==> src/rtl/dfe_cfg_master.sv <==
// dfe_cfg_master: config-bus initiator; FIFOs host commands and runs two-phase SETUP/ACCESS transfers.
// Optional write read-back check enabled by defining DFE_CFG_WR_VERIFY_EN. Rev 1.0
`default_nettype none

module dfe_cfg_master #(
  parameter int ADDR_WIDTH  = 7,
  parameter int PDATA_WIDTH = 32,
  parameter int COEFF_WIDTH = 20,
  parameter int COMP        = 4,
  parameter int CMD_DEPTH   = 4,
  parameter int RD_LAT      = 1,
  localparam int SEL_W      = (COMP > 1) ? $clog2(COMP) : 1
) (
  input  logic                   clk,
  input  logic                   rst,
  input  logic                   cmd_valid,
  output logic                   cmd_ready,
  input  logic                   cmd_write,
  input  logic [SEL_W-1:0]       cmd_sel,
  input  logic [ADDR_WIDTH-1:0]  cmd_addr,
  input  logic [COEFF_WIDTH-1:0] cmd_wdata,
  output logic                   rsp_valid,
  input  logic                   rsp_ready,
  output logic [PDATA_WIDTH-1:0] rsp_rdata,
  output logic                   MTRANS,
  output logic                   MWRITE,
  output logic [COMP-1:0]        MSELx,
  output logic [ADDR_WIDTH-1:0]  MADDR,
  output logic [COEFF_WIDTH-1:0] MWDATA,
  input  logic [PDATA_WIDTH-1:0] MRDATA,
`ifdef DFE_CFG_WR_VERIFY_EN
  output logic                   verify_err,
`endif
  output logic                   busy,
  output logic                   err_sel
);

  localparam int         c_PTR_W    = $clog2(CMD_DEPTH);
  localparam logic [1:0] c_LAT_INIT = (RD_LAT > 0) ? 2'(RD_LAT - 1) : 2'd0;

  typedef struct packed {
    logic                   write;
    logic [SEL_W-1:0]       sel;
    logic [ADDR_WIDTH-1:0]  addr;
    logic [COEFF_WIDTH-1:0] wdata;
  } cmd_t;

`ifdef DFE_CFG_WR_VERIFY_EN
  typedef enum logic [2:0] {
    S_IDLE, S_SETUP, S_ACCESS, S_RDWAIT, S_RESP, S_VSETUP, S_VACCESS, S_VRDWAIT
  } state_t;
`else
  typedef enum logic [2:0] {
    S_IDLE, S_SETUP, S_ACCESS, S_RDWAIT, S_RESP
  } state_t;
`endif

  // ---------------- command FIFO ----------------
  cmd_t               r_mem [CMD_DEPTH];
  logic [c_PTR_W-1:0] r_wptr, r_rptr;
  logic [c_PTR_W:0]   r_count;
  logic               r_cmd_ready;
  logic               w_push, w_pop, w_empty;
  logic [c_PTR_W:0]   w_count_nxt;
  cmd_t               w_head;
  logic               w_head_ok;
  logic [COMP-1:0]    w_head_onehot;

  assign w_push        = cmd_valid && r_cmd_ready;
  assign w_empty       = (r_count == '0);
  assign w_count_nxt   = r_count + (c_PTR_W+1)'(w_push) - (c_PTR_W+1)'(w_pop);
  assign w_head        = r_mem[r_rptr];
  assign w_head_ok     = (32'(w_head.sel) < COMP);
  assign w_head_onehot = COMP'(1) << w_head.sel;

  always_ff @(posedge clk) begin
    if (w_push) r_mem[r_wptr] <= '{cmd_write, cmd_sel, cmd_addr, cmd_wdata};
  end

  // Ready is registered from the next occupancy, so a full FIFO refuses a push even during a pop.
  always_ff @(posedge clk) begin
    if (rst) begin
      r_wptr      <= '0;
      r_rptr      <= '0;
      r_count     <= '0;
      r_cmd_ready <= 1'b0;
    end else begin
      if (w_push) r_wptr <= r_wptr + 1'b1;
      if (w_pop)  r_rptr <= r_rptr + 1'b1;
      r_count     <= w_count_nxt;
      r_cmd_ready <= (w_count_nxt != (c_PTR_W+1)'(CMD_DEPTH));
    end
  end

  // ---------------- transfer sequencer ----------------
  state_t                 r_state, w_state_nxt;
  logic [1:0]             r_lat, w_lat_nxt;
  logic [COMP-1:0]        r_msel, w_msel_nxt;
  logic [ADDR_WIDTH-1:0]  r_addr, w_addr_nxt;
  logic [COEFF_WIDTH-1:0] r_wdata, w_wdata_nxt;
  logic                   r_write, w_write_nxt;
  logic                   r_trans, w_trans_nxt;
  logic                   r_err, w_err_nxt;
  logic                   r_rsp_valid, w_rsp_valid_nxt;
  logic [PDATA_WIDTH-1:0] r_rdata, w_rdata_nxt;
  logic                   r_verr, w_verr_nxt;
  logic                   w_launch, w_mismatch;

  assign w_mismatch = (MRDATA[COEFF_WIDTH-1:0] != r_wdata);

  always_comb begin
    w_state_nxt     = r_state;
    w_lat_nxt       = r_lat;
    w_msel_nxt      = r_msel;
    w_addr_nxt      = r_addr;
    w_wdata_nxt     = r_wdata;
    w_write_nxt     = r_write;
    w_trans_nxt     = 1'b0;
    w_err_nxt       = 1'b0;
    w_verr_nxt      = 1'b0;
    w_rsp_valid_nxt = r_rsp_valid;
    w_rdata_nxt     = r_rdata;
    w_launch        = 1'b0;
    w_pop           = 1'b0;

    case (r_state)
      S_IDLE:  w_launch = 1'b1;
      S_SETUP: begin
        w_trans_nxt = 1'b1;
        w_state_nxt = S_ACCESS;
      end
      S_ACCESS: begin
        if (r_write) begin
`ifdef DFE_CFG_WR_VERIFY_EN
          w_write_nxt = 1'b0;
          w_state_nxt = S_VSETUP;
`else
          w_launch = 1'b1;
`endif
        end else if (RD_LAT == 0) begin
          w_rdata_nxt     = MRDATA;
          w_rsp_valid_nxt = 1'b1;
          w_msel_nxt      = '0;
          w_write_nxt     = 1'b0;
          w_state_nxt     = S_RESP;
        end else begin
          w_lat_nxt   = c_LAT_INIT;
          w_state_nxt = S_RDWAIT;
        end
      end
      S_RDWAIT: begin
        if (r_lat == 2'd0) begin
          w_rdata_nxt     = MRDATA;
          w_rsp_valid_nxt = 1'b1;
          w_msel_nxt      = '0;
          w_write_nxt     = 1'b0;
          w_state_nxt     = S_RESP;
        end else begin
          w_lat_nxt = r_lat - 2'd1;
        end
      end
      S_RESP: begin
        if (rsp_ready) begin
          w_rsp_valid_nxt = 1'b0;
          w_launch        = 1'b1;
        end
      end
`ifdef DFE_CFG_WR_VERIFY_EN
      S_VSETUP: begin
        w_trans_nxt = 1'b1;
        w_state_nxt = S_VACCESS;
      end
      S_VACCESS: begin
        if (RD_LAT == 0) begin
          w_verr_nxt = w_mismatch;
          w_launch   = 1'b1;
        end else begin
          w_lat_nxt   = c_LAT_INIT;
          w_state_nxt = S_VRDWAIT;
        end
      end
      S_VRDWAIT: begin
        if (r_lat == 2'd0) begin
          w_verr_nxt = w_mismatch;
          w_launch   = 1'b1;
        end else begin
          w_lat_nxt = r_lat - 2'd1;
        end
      end
`endif
      default: w_state_nxt = S_IDLE;
    endcase

    // Start the next queued command; a bad select is dropped with an error pulse instead.
    if (w_launch) begin
      w_state_nxt = S_IDLE;
      w_msel_nxt  = '0;
      w_write_nxt = 1'b0;
      if (!w_empty) begin
        w_pop = 1'b1;
        if (w_head_ok) begin
          w_state_nxt = S_SETUP;
          w_msel_nxt  = w_head_onehot;
          w_addr_nxt  = w_head.addr;
          w_write_nxt = w_head.write;
          w_wdata_nxt = w_head.wdata;
        end else begin
          w_err_nxt = 1'b1;
        end
      end
    end
  end

  always_ff @(posedge clk) begin
    if (rst) begin
      r_state     <= S_IDLE;
      r_lat       <= 2'd0;
      r_msel      <= '0;
      r_addr      <= '0;
      r_wdata     <= '0;
      r_write     <= 1'b0;
      r_trans     <= 1'b0;
      r_err       <= 1'b0;
      r_verr      <= 1'b0;
      r_rsp_valid <= 1'b0;
      r_rdata     <= '0;
    end else begin
      r_state     <= w_state_nxt;
      r_lat       <= w_lat_nxt;
      r_msel      <= w_msel_nxt;
      r_addr      <= w_addr_nxt;
      r_wdata     <= w_wdata_nxt;
      r_write     <= w_write_nxt;
      r_trans     <= w_trans_nxt;
      r_err       <= w_err_nxt;
      r_verr      <= w_verr_nxt;
      r_rsp_valid <= w_rsp_valid_nxt;
      r_rdata     <= w_rdata_nxt;
    end
  end

  assign cmd_ready = r_cmd_ready;
  assign rsp_valid = r_rsp_valid;
  assign rsp_rdata = r_rdata;
  assign MTRANS    = r_trans;
  assign MWRITE    = r_write;
  assign MSELx     = r_msel;
  assign MADDR     = r_addr;
  assign MWDATA    = r_wdata;
  assign err_sel   = r_err;
  assign busy      = !w_empty || (r_state != S_IDLE);
`ifdef DFE_CFG_WR_VERIFY_EN
  assign verify_err = r_verr;
`else
  logic w_unused_verr;
  assign w_unused_verr = r_verr;
`endif

endmodule

`default_nettype wire
==> config.mk <==
export PLATFORM = ihp-sg13g2
export DESIGN_NAME = dfe_cfg_master
export DESIGN_NICKNAME = d
export VERILOG_FILES = /design/src/rtl/dfe_cfg_master.sv
export SDC_FILE = /design/constraint.sdc
export NUM_CORES = 1
export LEC_CHECK = 0
export ABC_CLOCK_PERIOD_IN_PS = 1200
export BUFFER_PORTS_ARGS = -buffer_cell sg13g2_buf_1
export CORE_ASPECT_RATIO = 1.1
export CORE_MARGIN = 24
export CORE_UTILIZATION = 51
export CTS_CLUSTER_SIZE = 4
export DETAILED_ROUTE_END_ITERATION = 8
export PLACE_DENSITY = 0.78
export SYNTH_ARGS = -nofsm -noshare
export SYNTH_HDL_FRONTEND = slang
export SYNTH_SLANG_ARGS = --single-unit
==> constraint.sdc <==
create_clock -name clk -period 1.2 [get_ports clk]
set_input_delay 0.12 -clock clk [delete_from_list [all_inputs] [get_ports clk]]
set_output_delay 0.12 -clock clk [all_outputs]
set_load 0.005 [all_outputs]
==> impl_metrics.ini, run 1 <==
[cts]
insertion_delay_ps = 320
cts_tree = done
numCtsBuffers = 60
cts-root-buf = buf_8
clk_pin_slew_ps = 20
cts_max_path_buffers = 3
clkSinkCount = 201
htreeDepth = 3

[synthesis]
synth.cell_area_um2 = 15960
seq_area_frac_synth = 0.6168
ys_types = 34
synth-main-ff-cell = dfrbpq_1
synth_top_area_cell = dfrbpq_1
ys.warnings.count = 1
postSynthCellCount = 669
yosys-top-cells-area = dfrbpq_1 62%, mux2_1 14%, mux4_1 7.2%, nand2_1 5.6%, a21oi_1 3.9%
synth.avg_cell_area_um2 = 23.86
synth_top_area_share = 0.6168
ys_ff_latch = 201

[detailed_routing]
wl_metal4_um = 567
ant_nets = 0
drt_drc_violations_left = 0
drt-vias-per-instance = 5.434
wl_per_cell_um = 27.39
wl_metal2_mm = 16.98
drtIter0Drc = 266
top_layer_used = Metal4
wl_metal3_mm = 13.60
first_pass_iters = 4
vias = 6178
drt_wl_total_mm = 31.15

[flow_run]
cap_violations = 0

[status]
status = finished, final reports clean

[sta]
drv_slew = 0
fmax_mhz = 884.0
rsz0062_at_grt = yes
setup_viol = 0
drv_fanout = 0
fin_worst_skew_ps = 6.156
fin_setup_tns_ps = 0
hold_viol = 0
worst_slew_pin_slew_ps = 225.8
maxSlewHeadroom = 0.9099
fin_crit_sh = 0.9427
fin_crit_ps = 1131

[power_and_ir_drop]
worst_ir_drop_vdd_mv = 8.156
p_leak_nw = 732.5
powerDensity_nw_per_um2 = 997.3
total_power_mw = 22.06

[critical_path]
cp_num_buf_inv = 2
arrival_ps = 1320
max_stage_delay_ps = 220
crit_chain = nor2_2, a22oi_1, buf_2, buf_2, or4_2, a21o_1, a21oi_1
path_delay_family = simple AND/OR/NAND/NOR gates
worstSetupPathType = flop to flop
critPathCaptureType = flop
critPathLaunchType = flop
critical_path.max_fanout = 7
slowest_stage = or4_2
required_ps = 1390
setup.worst_path.start = r_state[1]
cpMostUsedCell = buf_2
r2r_start = r_state[1]

[final_layout]
final_area_um2 = 22120
drive_gt1_frac = 0.1161
final_cell_mix = 201 x tiehi, 197 x dfrbpq_1, 169 x buf_1
synthToLayoutAreaGrowth_pct = 38.57
nets = 1198
final_cells = 1137
diodes = 0
final_common_cell = tiehi

[global_routing]
overflow = 0
track_usage = 0.08178
grt_max_degree = 9
grt_pass1_wl_mm = 47.90
antenna_found_initial = 0
grt_pass1_vias = 6584

[min_path]
worstHoldStart = cmd_wdata[8]
hp-class = input port to flop

[placed_design]
dp.cells = 1029
postPlaceCellArea_um2 = 18740
gp_congestion = 0.5971
place_hpwl_mm = 21.67
io_buffers = 133

[die]
tap_cells = 0
die_area_um2 = 50610
rows = 48
die_height_um = 233.6
start_util = 0.5223
io_pins = 135
core_area_um2 = 30570
die_w_um = 216.7
## power by group
part	switching (mW)	internal (mW)
Clock	2.62	7.26
Combinational	0.559	0.936
Sequential	0.334	10.4
Total	3.51	18.6
## synth_stat cells, types with 2 or more instances
cell,instances
nor2_2,2
nand3b_1,2
a21o_1,4
nor4_2,2
inv_1,9
nor3_1,8
mux2_1,120
nand3_1,7
mux4_1,30
dfrbpq_1,201
nor2_1,11
and3_1,2
nand2b_1,2
or2_1,2
o21ai_1,4
a221oi_1,2
nor4_1,2
a21oi_1,68
buf_8,3
a22oi_1,2
nand2_1,123
buf_1,27
xnor2_1,5
buf_2,14
and2_1,3
buf_4,6
## per-stage QoR
step / hold WS (ps) / worst slack, ps / utilization
floorplan: 225.8 / 79.29 / -
global placement: 272.9 / 57.58 / 0.6130
detailed placement: 279.8 / -34.60 / 0.6130
CTS: 8.416 / 5.260 / 0.7211
global route: 9.273 / -6.007 / 0.7237
finish: 28.84 / 68.73 / 0.7237
## worst paths after layout
path,endpoint,slack [ps],cells past startpoint
hold reg to reg,MSELx[3],280,2
setup reg to reg,r_count[1],70,7
hold / removal,r_mem[1][8],30,2
setup / recovery,r_count[1],70,7
## cell families after synthesis
group                  Yosys count  share of synthesized area
AO/OA/AOI/OAI                   80                    0.04727
XOR/XNOR                         5                   0.004546
buffers and inverters           60                    0.03603
flip-flops                     201                     0.6168
multiplexers                   151                     0.2092
other                            2                  0.0009092
AND/OR/NAND/NOR                170                    0.08524
## registers in the layout, summed over array words and instances, names as in the netlist, 2 cells and up, named ones only
signal     flops
r_rptr         2
rsp_rdata     32
MWDATA        20
r_state        3
r_lat          2
MSELx          4
MADDR          7
r_mem        120
r_count        3
r_wptr         2
## routing by layer
metal | up-vias | track usage
Metal1 | 3285 | -
Metal4 | 0 | 0.001564
Metal3 | 92 | 0.1263
Metal5 | - | 0
Metal2 | 2801 | 0.2087
## worst register-to-register path: stages, from the launching register on
cell,delay [ps]
dfrbpq_2,200
nor2_2,80
a22oi_1,100
buf_2,130
buf_2,90
or4_2,220
a21o_1,120
a21oi_1,60
## what timing repair did
action | 4_1_cts | 5_1_grt
setup buffers | 2 | 7
resized for setup | 1 | 11
hold buffers | 32 | 0
setup endpoints to repair | 16 | 82
hold endpoints to repair | 32 | 0
pin swaps | 0 | 2
## final cells by class
class                           count  area, um2
Multi-Input combinational cell    406       5545
Timing Repair Buffer              252       2444
Inverter                            9      48.99
Fill cell                        1185       8446
Sequential cell                   201       9854
Tie cell                          202       1466
Clock inverter                      2      12.70
Clock buffer                       65       2752
Power figures use the tool's default switching activity.
==> run 2: changes to the inputs <==
CORE_ASPECT_RATIO = 1.2   (was 1.1)
==> run 2 against run 1 <==
Compared with the run above: sequential power is essentially flat; sequential share of layout area up 0.060 points; count of clock-buffer cells in the layout is the same; core utilization increased by 0.082 points; combinational power hardly changed; critical path type unchanged; largest power group unchanged.
==> impl_metrics.ini, run 2 (synthesized netlist as in run 1, its figures left out) <==
[sta]
fin_worst_skew_ps = 3.880
drv_fanout = 0
fin_crit_sh = 0.9403
fmax_mhz = 886.2
worst_slew_pin_slew_ps = 219.9
setup_viol = 0
hold_viol = 0
maxSlewHeadroom = 0.9123
drv_slew = 0
fin_crit_ps = 1128

[die]
core_area_um2 = 30480
die_height_um = 241.8
io_pins = 135
start_util = 0.5238
die_area_um2 = 50660
rows = 50
tap_cells = 0
die_w_um = 209.5

[cts]
numCtsBuffers = 60
clkSinkCount = 201
cts_max_path_buffers = 3
cts_tree = done
clk_pin_slew_ps = 20
insertion_delay_ps = 320
htreeDepth = 3
cts-root-buf = buf_8

[critical_path]
cp_num_buf_inv = 2
max_stage_delay_ps = 220
path_delay_family = simple AND/OR/NAND/NOR gates
critical_path.max_fanout = 5
slowest_stage = or4_2
r2r_slack_ps = 70
critPathCaptureType = flop
crit_cells = 7
reg2reg_depth = 7
critPathLaunchType = flop
required_ps = 1390
arrival_ps = 1320
crit_chain = nor2_2, a22oi_1, buf_2, buf_1, or4_2, a21o_1, a21oi_1
worstSetupPathType = flop to flop

[power_and_ir_drop]
clkPwrFrac = 0.448
worst_ir_drop_vdd_mv = 8.507
p_switching_mw = 3.523
p_seq_frac = 0.484
p_leak_nw = 722.5
comb_power_share = 0.068
powerDensity_nw_per_um2 = 999.2
intPower_mw = 18.54
total_power_mw = 22.07
switching_share = 0.1597

[final_layout]
nets = 1192
diodes = 0
drive_gt1_frac = 0.1114
final_cell_mix = 201 x tiehi, 199 x dfrbpq_1, 170 x buf_1
final_area_um2 = 22080
final_common_cell = tiehi
largest_register_ffs = 120
top_register = r_mem
synthToLayoutAreaGrowth_pct = 38.33

[detailed_routing]
vias = 6231
drt_drc_violations_left = 0
ant_nets = 0
wl_per_cell_um = 27.70
first_pass_iters = 4
drtIter0Drc = 306
drt-vias-per-instance = 5.509
drt_wl_total_mm = 31.33

[placed_design]
io_buffers = 133
place_hpwl_mm = 21.53
gp_congestion = 0.5823
postPlaceCellArea_um2 = 18730

[min_path]
hp-class = input port to flop
worstHoldPathCells = 3

[global_routing]
antenna_found_initial = 0
overflow = 0
grt_max_degree = 9
grt_pass1_wl_mm = 48.10
grt_pass1_vias = 6664
track_usage = 0.08191

[flow_run]
cap_violations = 0

[status]
status = finished, final reports clean
==> run 2: cell types whose count changed in the layout (fill, tap and decap cells not counted), sizes merged <==
cell / change
dlygate4sd3: -1
buf: -5
==> run 2: cell type report <==
cell class / instances / area (um2)
Tie cell: 202 / 1466
Sequential cell: 201 / 9850
Clock buffer: 65 / 2752
Timing Repair Buffer: 246 / 2399
Multi-Input combinational cell: 406 / 5556
Inverter: 9 / 48.99
Fill cell: 1193 / 8397
Clock inverter: 2 / 12.70
==> run 2: worst paths after layout <==
check | to | start
max | r_count[1] | r_state[1]
min | rsp_rdata[1] | MRDATA[1]
max reg2reg | r_count[1] | r_state[1]
min reg2reg | MSELx[1] | MSELx[1]
==> run 2: per-layer routing <==
metal	global-route usage	wire [um]	up-vias	share of wire
Metal5	0	0	-	0
Metal4	0.0002604	404	0	0.013
Metal3	0.1248	13570	75	0.43
Metal2	0.2127	17360	2895	0.55
Metal1	-	-	3261	-
==> run 2: worst register-to-register path: stages (launching register included) <==
cell	delay (ps)
dfrbpq_2	200
nor2_2	90
a22oi_1	110
buf_2	110
buf_1	80
or4_2	220
a21o_1	130
a21oi_1	60
==> run 2: timing repair <==
item,4_1_cts,5_1_grt
setup endpoints to repair,0,62
hold buffers,31,0
gates resized for setup,0,10
setup buffers,0,6
hold endpoints to repair,31,0
==> run 2: metrics by stage <==
stage	setup slack [ps]	utilization	setup TNS [ps]	instances	hold slack, ps
after floorplan	79.29	-	0	869	225.8
after global placement	70.85	0.6142	0	1026	278.4
after detailed placement	42.66	0.6145	0	1027	281.7
after CTS	16.56	0.7218	0	1125	12.73
after global routing	-48.47	0.7245	-106.6	1131	1.678
final	71.62	0.7245	0	1131	25.70
==> run 2: power groups by stage <==
| stage | clock, mW | sequential, mW | combinational, mW |
|---|---|---|---|
| CTS | 9.94 | 10.7 | 1.47 |
| finish | 9.89 | 10.7 | 1.49 |
| detailed placement | 0 | 10.7 | 1.38 |
| global placement | 0 | 10.7 | 1.36 |
| global route | 10.2 | 10.8 | 1.64 |
| floorplan | 0 | 10.6 | 1.08 |
==> run 3: changes to the inputs <==
SETUP_SLACK_MARGIN = 0.1   (was not set)
==> run 3 against run 2 <==
Compared with the run above: largest cell class unchanged; maximum frequency down 0.77%; sequential power about the same; largest power group unchanged; critical path depth is 1 lower; final cell count increased by 1.9%.
==> impl_metrics.ini, run 3 (synthesized netlist as in run 1, its figures left out) <==
[critical_path]
arrival_ps = 1310
reg2reg_depth = 6
required_ps = 1370
crit_chain = nand2b_1, a22oi_1, buf_2, nand3_1, and2_2, nor4_2
critical_path.max_fanout = 4
critPathCaptureType = flop
r2r_end = r_count[2]
critPathLaunchType = flop
r2r_start = r_state[1]
worstSetupPathType = flop to flop
cp_num_buf_inv = 1
slowest_stage = dfrbpq_2
max_stage_delay_ps = 190
path_delay_family = simple AND/OR/NAND/NOR gates
r2r_slack_ps = 60

[power_and_ir_drop]
switching_share = 0.1613
total_power_mw = 22.25
p_switching_mw = 3.589
clkPwrFrac = 0.446
powerDensity_nw_per_um2 = 980.0
p_leak_nw = 706.5
intPower_mw = 18.66
comb_power_share = 0.073
p_seq_frac = 0.481
worst_ir_drop_vdd_mv = 15.39

[die]
die_w_um = 209.5
die_height_um = 241.8
tap_cells = 0
start_util = 0.5238
rows = 50
core_area_um2 = 30480
io_pins = 135
die_area_um2 = 50660

[min_path]
whs_endpoint = r_mem[1][13]
hp-class = input port to flop
worstHoldStart = cmd_wdata[13]
worstHoldPathCells = 2

[cts]
insertion_delay_ps = 320
cts-root-buf = buf_8
htreeDepth = 3
numCtsBuffers = 60
clk_pin_slew_ps = 20
cts_max_path_buffers = 3
cts_tree = done
clkSinkCount = 201

[placed_design]
dp.cells = 1029
gp_congestion = 0.5930
io_buffers = 133
place_hpwl_mm = 21.78

[final_layout]
multiInputGateArea_um2 = 5735
fill_cells = 1123
largest_register_ffs = 120
synthToLayoutAreaGrowth_pct = 42.21
final_cell_mix = 201 x tiehi, 198 x dfrbpq_1, 182 x buf_1
top_register = r_mem
final_cells = 1153
nets = 1209
final_common_cell = tiehi
drive_gt1_frac = 0.1535
diodes = 0
register_area_um2 = 9852

[detailed_routing]
drt_wl_total_mm = 32.75
drtIter0Drc = 333
drt_drc_violations_left = 0
drt-vias-per-instance = 5.533
wl_metal3_mm = 13.80
wl_per_cell_um = 28.41
wl_metal2_mm = 18.34
ant_nets = 0
first_pass_iters = 4
wl_metal4_um = 608
vias = 6379

[global_routing]
antenna_found_initial = 0
grt_pass1_vias = 6665
grt_max_degree = 9
grt_pass1_wl_mm = 48.83
track_usage = 0.08307
overflow = 0

[sta]
fin_worst_skew_ps = 7.513
setup_viol = 0
hold_ws_ps = 29.56
worst_slew_pin_slew_ps = 256.7
fmax_mhz = 879.4
rsz0062_at_grt = yes
drv_fanout = 0
hold_viol = 0
fin_crit_ps = 1137
maxSlewHeadroom = 0.8976
fin_crit_sh = 0.9476
drv_slew = 0

[flow_run]
cap_violations = 0

[status]
status = finished, final reports clean
-- run 3: changes by cell type in the layout (fill, tap and decap cells not counted), moves of 2 or more --
cell and delta:
buf_8 +12, buf_1 +12, a21oi_1 -18, nand2_1 -20, and2_2 +2, buf_2 -6
buf_16 +2, nand2_2 +20, a21oi_2 +18, and2_1 -2
-- run 3: layout make-up --
cell class | instances | share of cell area
tie | 202 | 0.06457
inverter | 9 | 0.002158
sequential | 201 | 0.4339
clock buffer | 70 | 0.1228
multi-input combinational | 406 | 0.2526
clock inverter | 2 | 0.0005594
timing repair buffer | 263 | 0.1233
-- run 3: layer usage --
metal	up-vias	GRT usage	part of all wire
Metal1	3309	-	-
Metal2	2964	0.2176	0.56
Metal3	106	0.1249	0.42
Metal4	0	0.0005208	0.019
Metal5	-	0	0
-- run 3: worst max-delay path by stage --
| stage | start | cells past startpoint | end | slack (ps) |
|---|---|---|---|---|
| final | r_state[1] | 6 | r_count[2] | 60 |
| after CTS | cmd_ready | 5 | r_count[2] | 70 |
| after floorplan | r_state[0] | 7 | r_count[1] | 100 |
| after global placement | r_state[1] | 6 | r_count[2] | 60 |
| after global routing | r_state[1] | 6 | r_count[2] | -60 |
| after detailed placement | r_state[1] | 6 | r_count[2] | -30 |
-- run 3: power by group through the flow --
stage | Clock (mW) | Combinational [mW] | Sequential (mW)
2_1_floorplan | 0 | 1.08 | 10.6
3_3_place_gp | 0 | 1.38 | 10.7
3_5_place_dp | 0 | 1.41 | 10.8
4_1_cts | 9.99 | 1.52 | 10.7
5_1_grt | 10.3 | 1.75 | 10.8
6_report | 9.93 | 1.62 | 10.7
-- run 3: timing repair --
item                                   in CTS  in global routing
gates resized for setup                    11                 61
hold buffers                               32                  0
setup buffers                               5                 15
endpoints found under the hold margin      32                  0
setup endpoints to repair                  91                109
cloned                                      0                  0
pin swaps                                   1                 22
-- run 3: metrics by stage --
stage / setup WS (ps) / instance area [um2] / TNS, ps / utilization
3_3_place_gp: 57.93 / 18850 / 0 / 0.6183
3_5_place_dp: -25.45 / 18850 / -25.45 / 0.6183
4_1_cts: 70.80 / 22270 / 0 / 0.7307
5_1_grt: -62.73 / 22700 / -263.9 / 0.7448
2_1_floorplan: 103.5 / 17420 / 0 / -
6_report: 62.87 / 22700 / 0 / 0.7448
-- run 3: worst register-to-register path, stage by stage (launching register included) --
cell	delay (ps)
dfrbpq_2	190
nand2b_1	80
a22oi_1	140
buf_2	130
nand3_1	140
and2_2	150
nor4_2	150
